<file path="config.mk">
export PLATFORM = asap7
export DESIGN_NAME = reg_pipe_bank
export DESIGN_NICKNAME = d
export VERILOG_FILES = /design/src/rtl/reg_pipe_pkg.sv /design/src/rtl/reg_pipe_stage.sv /design/src/rtl/reg_pipe_bank.sv
export SDC_FILE = /design/constraint.sdc
export NUM_CORES = 1
export LEC_CHECK = 0
export BUFFER_PORTS_ARGS = -buffer_cell BUFx4_ASAP7_75t_R
export CAP_MARGIN = 25
export CORE_ASPECT_RATIO = 0.6
export CORE_MARGIN = 1.5
export CORE_UTILIZATION = 53
export CORNER = TC
export DETAILED_ROUTE_END_ITERATION = 7
export PLACE_DENSITY = 0.76
export SLEW_MARGIN = 10
export SYNTH_ARGS = -nofsm -noshare
export SYNTH_HDL_FRONTEND = slang
export SYNTH_HIERARCHICAL = 1
export SYNTH_MINIMUM_KEEP_SIZE = 0
export SYNTH_SLANG_ARGS = --single-unit
</file>
<file path="constraint.sdc">
# times in ps, capacitances in fF
create_clock -name clk -period 340 [get_ports clk]
set_input_delay 85 -clock clk [delete_from_list [all_inputs] [get_ports clk]]
set_output_delay 85 -clock clk [all_outputs]
set_load 3 [all_outputs]
</file>
<file path="src/rtl/reg_pipe_pkg.sv">
// Shared helpers for the reg_pipe family: width arithmetic and the default
// per-channel reset value.
package reg_pipe_pkg;

  localparam int DEF_RST_VAL = 0;

  function automatic int clog2(input int value);
    int r;
    r = 0;
    for (int i = 0; i < 31; i++) begin
      if ((1 << i) < value) r = i + 1;
    end
    return r;
  endfunction

  // Bits needed to hold 0..depth, never less than one.
  function automatic int cnt_width(input int depth);
    return (clog2(depth + 1) < 1) ? 1 : clog2(depth + 1);
  endfunction

endpackage

</file>
<file path="src/rtl/reg_pipe_stage.sv">
// One elastic valid/data register stage. It can load whenever it is empty or the
// stage downstream can take its current entry.
module reg_pipe_stage #(
  parameter int             W        = 9,
  parameter logic [W-1:0]   RST_WORD = '0
) (
  input  logic         clk,
  input  logic         rst,
  input  logic         flush,
  input  logic         up_valid,
  input  logic [W-1:0] up_data,
  input  logic         dn_ready,
  output logic         valid,
  output logic [W-1:0] data,
  output logic         rdy
);

  assign rdy = ~valid | dn_ready;

  // NOTE: non-blocking assignments so every stage samples its neighbour's pre-edge value.
  always_ff @(posedge clk) begin
    if (rst) begin
      valid <= 1'b0;
      // NOTE: data is reset too, so out_data shows the programmed reset word after rst.
      data  <= RST_WORD;
    end else if (flush) begin
      valid <= 1'b0;
    end else if (rdy) begin
      valid <= up_valid;
      if (up_valid) data <= up_data;
    end
  end

endmodule

</file>
<file path="src/rtl/reg_pipe_bank.sv">
// Multi-channel elastic register pipeline: DEPTH valid/ready stages with bubble
// collapsing, flush, programmable reset word and an in-flight occupancy count.
module reg_pipe_bank
  import reg_pipe_pkg::*;
#(
  parameter int               WIDTH   = 3,
  parameter int               NCH     = 3,
  parameter int               DEPTH   = 2,
  parameter logic [WIDTH-1:0] RST_VAL = WIDTH'(DEF_RST_VAL)
) (
  input  logic                          clk,
  input  logic                          rst,
  input  logic                          flush,
  input  logic                          in_valid,
  output logic                          in_ready,
  input  logic [WIDTH*NCH-1:0]          in_data,
  output logic                          out_valid,
  input  logic                          out_ready,
  output logic [WIDTH*NCH-1:0]          out_data,
  output logic [cnt_width(DEPTH)-1:0]   count
);

  localparam int             W        = WIDTH * NCH;
  localparam int             CW       = cnt_width(DEPTH);
  localparam logic [W-1:0]   RST_WORD = {NCH{RST_VAL}};

  logic           accept;
  logic           pop;
  logic [DEPTH-1:0] valid_q;
  logic [W-1:0]   data_q [DEPTH];
  logic [CW-1:0]  count_q;

  // Each stage keeps its own rdy so the combinational ready chain runs stage to
  // stage from out_ready back to the input without a self-referencing vector.
  for (genvar s = 0; s < DEPTH; s++) begin : g_stage
    logic         rdy;
    logic         up_valid;
    logic [W-1:0] up_data;
    logic         dn_ready;

    if (s == 0) begin : g_head
      assign up_valid = accept;
      assign up_data  = in_data;
    end else begin : g_body
      assign up_valid = valid_q[s-1];
      assign up_data  = data_q[s-1];
    end

    if (s == DEPTH - 1) begin : g_tail
      assign dn_ready = out_ready;
    end else begin : g_mid
      assign dn_ready = g_stage[s+1].rdy;
    end

    reg_pipe_stage #(
      .W        (W),
      .RST_WORD (RST_WORD)
    ) u_stage (
      .clk      (clk),
      .rst      (rst),
      .flush    (flush),
      .up_valid (up_valid),
      .up_data  (up_data),
      .dn_ready (dn_ready),
      .valid    (valid_q[s]),
      .data     (data_q[s]),
      .rdy      (rdy)
    );
  end

  assign in_ready  = g_stage[0].rdy & ~flush & ~rst;
  assign accept    = in_valid & in_ready;
  assign out_valid = valid_q[DEPTH-1];
  assign out_data  = data_q[DEPTH-1];
  assign pop       = out_valid & out_ready;
  assign count     = count_q;

  // A pop during flush is legal but the entry is simply gone; count restarts at zero.
  always_ff @(posedge clk) begin
    if (rst || flush) begin
      count_q <= '0;
    end else if (accept && !pop) begin
      count_q <= count_q + CW'(1);
    end else if (pop && !accept) begin
      count_q <= count_q - CW'(1);
    end
  end

  a_count_matches_valid: assert property (
    @(posedge clk) disable iff (rst) count_q == CW'($countones(valid_q))
  );

endmodule

</file>
==> results of run 1 <==
[where the power goes]
group	switching [mW]	total, mW	leakage, nW	internal (mW)
clock network	0.0226	0.0318	0.205	0.00926
logic	0.00784	0.0162	13.1	0.00838
registers	0.000922	0.0793	4.84	0.0784
total	0.0313	0.127	18.2	0.0960
[layout make-up]
cell class	count	area share, %
inverters	32	7.87
multi-input cells	57	35.6
repair buffers	28	15.6
flip-flops and latches	22	35.3
well taps	28	4.49
clock buffers	3	1.20
[through the flow]
stage	utilization, %	hold slack (ps)
floorplan	-	66.5
global placement	69.2	68.0
detailed placement	69.2	69.2
CTS	70.1	53.9
global route	70.1	52.0
finish	70.1	54.5
[worst max path at each step]
stage,cells past startpoint,slack (ps),to
finish,6,31,in_ready
global route,6,24,in_ready
CTS,6,31,in_ready
detailed placement,9,30,g_stage[0].u_stage/data[3]
global placement,9,36,g_stage[0].u_stage/data[8]
floorplan,8,67,g_stage[0].u_stage/data[2]
[cell usage in the layout (no fill, tap or decap), types with 2 or more instances in the layout]
master / count
OR5x1: 2
BUFx2: 3
AND3x1: 3
INVx2: 2
BUFx4: 26
OAI21x1: 3
DFFHQNx1: 22
OR4x1: 16
OR2x2: 2
INVx1: 30
OA211x2: 18
NOR2x2: 2
AND2x2: 2
BUFx3: 2
[kinds of logic (layout without fill, tap and decap cells)]
group                  count (synthesis)  in the layout  share of synthesized area (%)
buffers and inverters                 38             63                           14.5
AND/OR/NAND/NOR                       33             33                           23.2
AO/OA/AOI/OAI                         22             22                           17.4
flip-flops                            22             22                           42.6
XOR/XNOR                               2              2                           2.23
[metal layers]
metal  wire (um)  up-vias  track usage, %  share of wire, %
M1             -      447               -                 -
M2           122      599            13.0                40
M3           135       74            10.2                44
M4            30       20            2.67               9.8
M5            17        0            2.03               5.6
M6             0        0               0                 0
M7             0        -               0                 0
[sequential cells by signal (all words and copies together) (netlist names)]
name and count:
count 2, g_stage.u_stage/data 18, g_stage.u_stage/valid 2
==> metrics.txt, run 1 <==
status complete, no violations; DP HPWL between 200 and 250 um; number of buffers added on ports 26; FF+latch count, synth 22; Inserted Diodes 0; min cycle time layout 309 ps; Mapped Cells about 120; crit path buf inv count 3; Synth area leader DFFHQNx1; WL final 305 um; post-route ant nets 0; final period utilization 90.8%; CTS tree done; Post-Syn Nets ~130; Global Route Usage Sum ~5.7%; R2R depth 8; Slew HR about four fifths; Slew @ Worst Pin 70.4 ps; RR Endpoint g_stage[0].u_stage/data[4]; # DRC 0; die width 9.88 um; Max Cap Viol 0; Crit. Startpoint g_stage[1].u_stage/valid; P per Cell Area 7010 nW/um^2; # rows 14; RR Startpoint g_stage[1].u_stage/valid; max frequency roughly 3200 MHz; vias in the first global route 1084; Mapped Area about 15 um^2; Max VDD drop roughly 0.0015 V; clk sink count 22; CP max FO 4; area delta synth->final 20.6%; fillers 160; final non-filler cell total between 150 and 200; Crit path largest cell delay 67 ps; cells along the critical path NOR2x2, INVx2, NOR2x2, INVx2, AND2x2, BUFx4; Async SR Flop Fraction 0%; first-pass GRT wire length 508 um; io pins 27; syn avg cell area 0.129 um^2; Multi-input gate area 6.46 um^2; leakage 18.2 nW; via count 1140; critical path class register to output pin; ys flop type DFFHQNx1; final slew viol count 0; Die H roughly 7 um; post-synth cell types 22; H-tree level count 1; pin count of the biggest net entering global routing 23; Design Area, Final 18.2 um^2; Clock Tree Buf Depth 2; WL per Instance 1.79 um; Min-Delay Endpoint count[1]; Skew-Pair Late Insertion Delay 48 ps; RSZ-0062 raised after global routing false; Worst path top cell family by delay flip-flops; first-pass detailed-route iteration total 2; Startpoint Class register; Slowest-stage cell, CP DFFHQNx1; # Post-CTS Setup Buffers 0; Post-synth top cells 30 x INVx1, 22 x DFFHQNx1, 18 x OA211x2, 16 x OR4x1, 4 x BUFx6f; Setup TNS Final 0 ps; worst hold-check path type input port to register; Congestion Overflow GR 0; Starting Density about 58%; Pwr Total 0.127 mW; GPL Wtd Cong 0.479; PnR worst setup slack 31.3 ps; DP Cell Count 167; sequential fraction of the synthesis area 42.6%; share of cells above drive strength 1 43.0%; Worst Path Required about 260 ps; final hold violations 0; TritonCTS Buffers 3; Via-to-Cell Ratio between 6 and 7; Detailed Route Iter0 Violations 21; # hold bufs at CTS 0; Post-CTS Resized 0; crit path DAT about 220 ps; clock root buffer BUFx2; top area cells in the synthesized netlist DFFHQNx1 43%, OA211x2 14%, OR4x1 11%, INVx1 8.7%, BUFx6f 3.9%; core area ~26 um^2; clk slew on worst S/H paths 36 ps; dpl cell area 17.9 um^2; hold wc startpoint rst; Worst Skew 3.21 ps; post-synth top area share 42.6%; r2r setup slk 69 ps; count leader, synth INVx1; Reg area 6.42 um^2; Yosys warning count 34; Post-Place Worst Slack 30.4 ps; Final nets about 160; number of setup violations in the final report 0; Crit. End Element output pin; hold path cells 2; DIE AREA 70.4 um^2
Power figures use the tool's default switching activity.
==> run 2, diff against run 1 <==
--- a/config.mk
+++ b/config.mk
@@ -12,7 +12,7 @@
 export CORE_UTILIZATION = 53
 export CORNER = TC
 export DETAILED_ROUTE_END_ITERATION = 7
-export PLACE_DENSITY = 0.76
+export PLACE_DENSITY = 0.79
 export SLEW_MARGIN = 10
 export SYNTH_ARGS = -nofsm -noshare
 export SYNTH_HDL_FRONTEND = slang
==> run 2 against run 1 <==
Effect of this change: design area up 0.64%; combinational power about the same; count of clock-buffer cells in the layout up 1; clock skew up 1.2 ps; sequential share of layout area down 0.23 points; non-clock buffer count unchanged; setup slack better by 0.077 ps; register-to-register slack about the same; global-route usage down 0.54 points; cell count up 0.59%.
==> metrics.txt, run 2 (synthesized netlist as in run 1, its figures left out) <==
RSZ-0062 raised after global routing false; crit path DAT about 220 ps; Logic pwr share 12.1%; DIE AREA 70.4 um^2; Reg area ~6.4 um^2; cells along the critical path NOR2x2, INVx2, NOR2x2, INVx2, AND2x2, BUFx4; first-pass GRT wire length ~460 um; Clock Tree Buf Depth 2; first-pass detailed-route iteration total 2; status complete, no violations; Biggest register g_stage.u_stage/data; DP Cell Count 167; clock share of power 28.5%; number of setup violations in the final report 0; DP HPWL ~220 um; final period utilization 90.8%; Worst Path Required 255 ps; Max Cap Viol 0; area delta synth->final 21.4%; Multi-input gate area 6.46 um^2; commonest non-fill, non-tap cells in the layout 30 x INVx1, 26 x BUFx4, 22 x DFFHQNx1; WL per Instance 1.66 um; Slowest-stage cell, CP DFFHQNx1; Starting Density about three fifths; Largest register FFs 18; final non-filler cell total 171; clk sink count 22; core area 25.9 um^2; Congestion Overflow GR 0; # Post-CTS Setup Buffers 0; final slew viol count 0; P per Cell Area ~7300 nW/um^2; sw frac between 20% and 30%; most common cell after layout, fill and taps aside INVx1; # hold bufs at CTS 0; fillers around 140; # rows 14; internal power 0.101 mW; final hold violations 0; Startpoint Class register; Global Route Usage Sum 5.17%; Crit path largest cell delay 68 ps; TritonCTS Buffers 3; register share of total power around three fifths; Slew @ Worst Pin 73.1 ps; H-tree level count 1; Post-CTS Resized 0; vias in the first global route 1026; leakage 18.3 nW; clk slew on worst S/H paths around 38 ps; WL final 284 um; clock root buffer BUFx2; pin count of the biggest net entering global routing 23; Die H 7.13 um; die width 9.88 um; max frequency between 3000 and 4000 MHz; Skew-Pair Late Insertion Delay 49 ps; Final nets 158; min cycle time layout 309 ps; via count 1115; Via-to-Cell Ratio 6.52; number of buffers added on ports 26; Setup TNS Final 0 ps; io pins 27; Detailed Route Iter0 Violations 33; # DRC 0; Max VDD drop 0.00176 V; Slew HR 77.2%; Inserted Diodes 0; GPL Wtd Cong approximately 0.49; post-route ant nets 0; CP max FO 4; Crit. End Element output pin; critical path class register to output pin; worst hold-check path type input port to register; Psw 0.0322 mW; Worst Skew 4.39 ps; CTS tree done; share of cells above drive strength 1 43.4%
## run 2: cell count changes in the layout (fill, tap and decap cells not counted)
| cell | delta |
|---|---|
| BUFx4f | +1 |
## run 2: through the flow
| stage | setup slack [ps] | hold slack [ps] | power, mW | util (%) | cell area, um^2 |
|---|---|---|---|---|---|
| final | 31.4 | 53.4 | 0.133 | 70.5 | 18.3 |
| after floorplan | 67.0 | 66.5 | 0.0922 | - | 15.1 |
| after global routing | 24.5 | 51.3 | 0.137 | 70.5 | 18.3 |
| after global placement | 36.4 | 68.0 | 0.0987 | 69.2 | 17.9 |
| after CTS | 31.2 | 53.3 | 0.134 | 70.5 | 18.3 |
| after detailed placement | 33.4 | 69.6 | 0.0989 | 69.2 | 17.9 |
## run 2: area by class of cell
class	instances	share of cell area (%)
multi-input combinational	57	35.3
timing repair buffer	28	15.5
inverter	32	7.82
tap	28	4.47
clock buffer	4	1.83
sequential	22	35.1
## run 2: path summary, 6_finish.rpt
path / from / end / slack (ps) / cells after the start
max: g_stage[1].u_stage/valid / in_ready / 31 / 6
max reg2reg: g_stage[1].u_stage/valid / g_stage[0].u_stage/data[3] / 70 / 8
min reg2reg: g_stage[1].u_stage/data[1] / g_stage[1].u_stage/data[1] / 67 / 2
min: rst / count[1] / 53 / 2
## run 2: critical path, delay by kind of cell, from the launching register on
family / cells / cell delay, ps
DFF: 1 / 68
and+or+nand+nor: 3 / 51
buffers and inverters: 3 / 55
## run 2: routing by layer
layer	routed length [um]	share of wire (%)	track usage, %	vias up
M4	27	9.5	2.56	20
M1	-	-	-	447
M7	0	0	0	-
M3	120	42	8.68	79
M2	118	42	12.0	569
M5	18	6.3	2.21	0
M6	0	0	0	0
## run 2: power by group through the flow
stage / registers (mW) / logic (mW) / clock network [mW]
floorplan: 0.0827 / 0.00958 / 0
global placement: 0.0827 / 0.0160 / 0
detailed placement: 0.0828 / 0.0162 / 0
CTS: 0.0793 / 0.0162 / 0.0381
global route: 0.0793 / 0.0169 / 0.0404
finish: 0.0792 / 0.0162 / 0.0380
==> run 3, diff against run 2 <==
--- a/config.mk
+++ b/config.mk
@@ -5,14 +5,15 @@
 export SDC_FILE = /design/constraint.sdc
 export NUM_CORES = 1
 export LEC_CHECK = 0
+export ABC_AREA = 1
 export BUFFER_PORTS_ARGS = -buffer_cell BUFx4_ASAP7_75t_R
 export CAP_MARGIN = 25
 export CORE_ASPECT_RATIO = 0.6
 export CORE_MARGIN = 1.5
-export CORE_UTILIZATION = 53
+export CORE_UTILIZATION = 55
 export CORNER = TC
 export DETAILED_ROUTE_END_ITERATION = 7
-export PLACE_DENSITY = 0.79
+export PLACE_DENSITY = 0.8
 export SLEW_MARGIN = 10
 export SYNTH_ARGS = -nofsm -noshare
 export SYNTH_HDL_FRONTEND = slang
==> run 3 against run 2 <==
Effect of this change: via count is 8.9% higher; sequential power shrank 2%; count of clock-buffer cells in the layout shrank 1; clock power is 7.9% lower; critical endpoint unchanged.
==> metrics.txt, run 3 <==
status complete, no violations; r2r setup slk 72 ps; PnR worst setup slack 29.6 ps; sequential fraction of the synthesis area 33.1%; most common cell after layout, fill and taps aside INVx1; commonest non-fill, non-tap cells in the layout 29 x INVx1, 26 x BUFx4, 22 x DFFHQNx1; register share of total power 59.3%; max frequency roughly 3200 MHz; hold path cells 3; Post-synth top cells 29 x INVx1, 22 x DFFHQNx1, 21 x AOI21x1, 21 x OAI21x1, 20 x NAND3x1; Max Cap Viol 0; Max VDD drop ~0.0016 V; # DRC 0; Slew @ Worst Pin about 90 ps; pin count of the biggest net entering global routing 21; # rows 16; clock root buffer BUFx2; post-route ant nets 0; post-synth cell types 18; Detailed Route Iter0 Violations 3; R2R depth 9; final hold violations 0; Inserted Diodes 0; H-tree level count 1; Synth area leader DFFHQNx1; number of setup violations in the final report 0; ys flop type DFFHQNx1; final slew viol count 0; clock share of power 26.7%; number of buffers added on ports 26; clk sink count 22; Mapped Area 19.4 um^2; Pwr Total 0.131 mW; Mapped Cells 142; critical path class register to output pin; post-synth top area share around 33%; via count 1214; Final nets between 150 and 200; Logic pwr share between 10% and 20%; leakage 21.4 nW; CP max FO 2; Global Route Usage Sum 5.26%; Starting Density ~60%; crit path DAT 225 ps; Post-Route Utilization 70.8%; Via-to-Cell Ratio approximately 5.9; Post-Syn Nets 156; Slew HR 71.8%; # Post-CTS Setup Buffers 0; io pins 27; RR Startpoint g_stage[1].u_stage/valid; count leader, synth INVx1; Setup TNS Final 0 ps; FF+latch count, synth 22; Startpoint Class register; WL per Instance 1.57 um; Crit. End Element output pin; core area between 30 and 40 um^2; DP HPWL 278 um; WL final 321 um; Post-CTS Resized 0; die width 10.7 um; # hold bufs at CTS 0; sw frac around 28%; Largest register FFs 18; Min-Delay Endpoint g_stage[1].u_stage/data[2]; Clock Tree Buf Depth 2; Worst Path Required 255 ps; final period utilization 91.3%; TritonCTS Buffers 3; internal power 0.0947 mW; first-pass GRT wire length 544 um; Skew-Pair Late Insertion Delay 49 ps; hold wc startpoint g_stage[1].u_stage/data[2]; Async SR Flop Fraction 0%; Yosys warning count 34; top area cells in the synthesized netlist DFFHQNx1 33%, NAND3x1 17%, AOI21x1 13%, OAI21x1 13%, INVx1 6.5%; RSZ-0062 raised after global routing false; P per Cell Area 5620 nW/um^2; syn avg cell area 0.136 um^2; Worst Skew 4.73 ps; Congestion Overflow GR 0; min cycle time layout 310 ps; Psw 0.0361 mW; worst hold-check path type register to register; DIE AREA roughly 80 um^2; first-pass detailed-route iteration total 2; vias in the first global route 1188; Die H 7.60 um; share of cells above drive strength 1 31.2%; area delta synth->final 20.2%; GPL Wtd Cong between 0.4 and 0.5; Post-Place Worst Slack 28.7 ps; Biggest register g_stage.u_stage/data; CTS tree done; RR Endpoint count[1]; clk slew on worst S/H paths about 40 ps
[run 3: changes by cell type after synthesis, sizes merged, moves of 2 or more]
cell,previous run,this run
NAND3,0,21
OAI21,3,21
NAND2,1,7
NOR2,3,8
AND3,4,0
INV,32,35
AOI21,0,21
OR5,2,0
OR2,2,0
OR4,16,0
AND2,3,0
BUF,6,4
OA211,18,0
[run 3: worst max path at each step]
stage	from	end	slack, ps	cells past startpoint
2_1_floorplan	out_ready	g_stage[0].u_stage/data[0]	43	10
3_3_place_gp	out_ready	count[1]	34	10
3_5_place_dp	out_ready	count[1]	29	10
4_1_cts	g_stage[1].u_stage/valid	in_ready	27	7
5_1_grt	g_stage[1].u_stage/valid	in_ready	18	7
6_report	g_stage[1].u_stage/valid	in_ready	30	7
[run 3: cell type report]
class	count	area, um^2
clock inverter	1	0.0729
tap	32	0.933
fill	172	9.61
clock buffer	3	0.219
sequential	22	6.42
inverter	35	1.71
multi-input combinational	81	10.8
timing repair buffer	31	3.09
[run 3: kinds of logic after synthesis]
kind of cell	count (synthesis)	share of synthesized area, %
and+or+nand+nor	37	29.0
buffers and inverters	39	10.9
AOI/OAI and AO/OA	42	25.3
xor gates and xnor gates	2	1.73
DFF	22	33.1
[run 3: power by group through the flow]
stage                     clock network, mW  logic, mW  registers, mW
after floorplan                           0     0.0112         0.0811
after global placement                    0     0.0181         0.0811
after detailed placement                  0     0.0184         0.0812
after CTS                            0.0360     0.0184         0.0776
after global routing                 0.0380     0.0191         0.0776
final                                0.0350     0.0183         0.0776
[run 3: routing by layer]
| metal | wire (um) | global-route usage, % |
|---|---|---|
| M7 | 0 | 0 |
| M6 | 0 | 0 |
| M5 | 16 | 2.09 |
| M4 | 25 | 2.22 |
| M3 | 149 | 10.0 |
| M2 | 128 | 11.4 |
[run 3: per-stage QoR]
stage | instance area [um^2] | cells | hold slack [ps]
2_1_floorplan | 19.4 | 142 | 64.9
3_3_place_gp | 23.0 | 201 | 62.7
3_5_place_dp | 23.0 | 201 | 63.4
4_1_cts | 23.3 | 205 | 62.2
5_1_grt | 23.3 | 205 | 63.1
6_report | 23.3 | 205 | 61.2
[run 3: critical path: stages (launching register included)]
cell and delay, ps:
DFFHQNx1 69, NOR2x2 20, INVx4 10, NOR2x2 13, INVx4 10, NAND2x2 15, INVx1 10, BUFx4 28
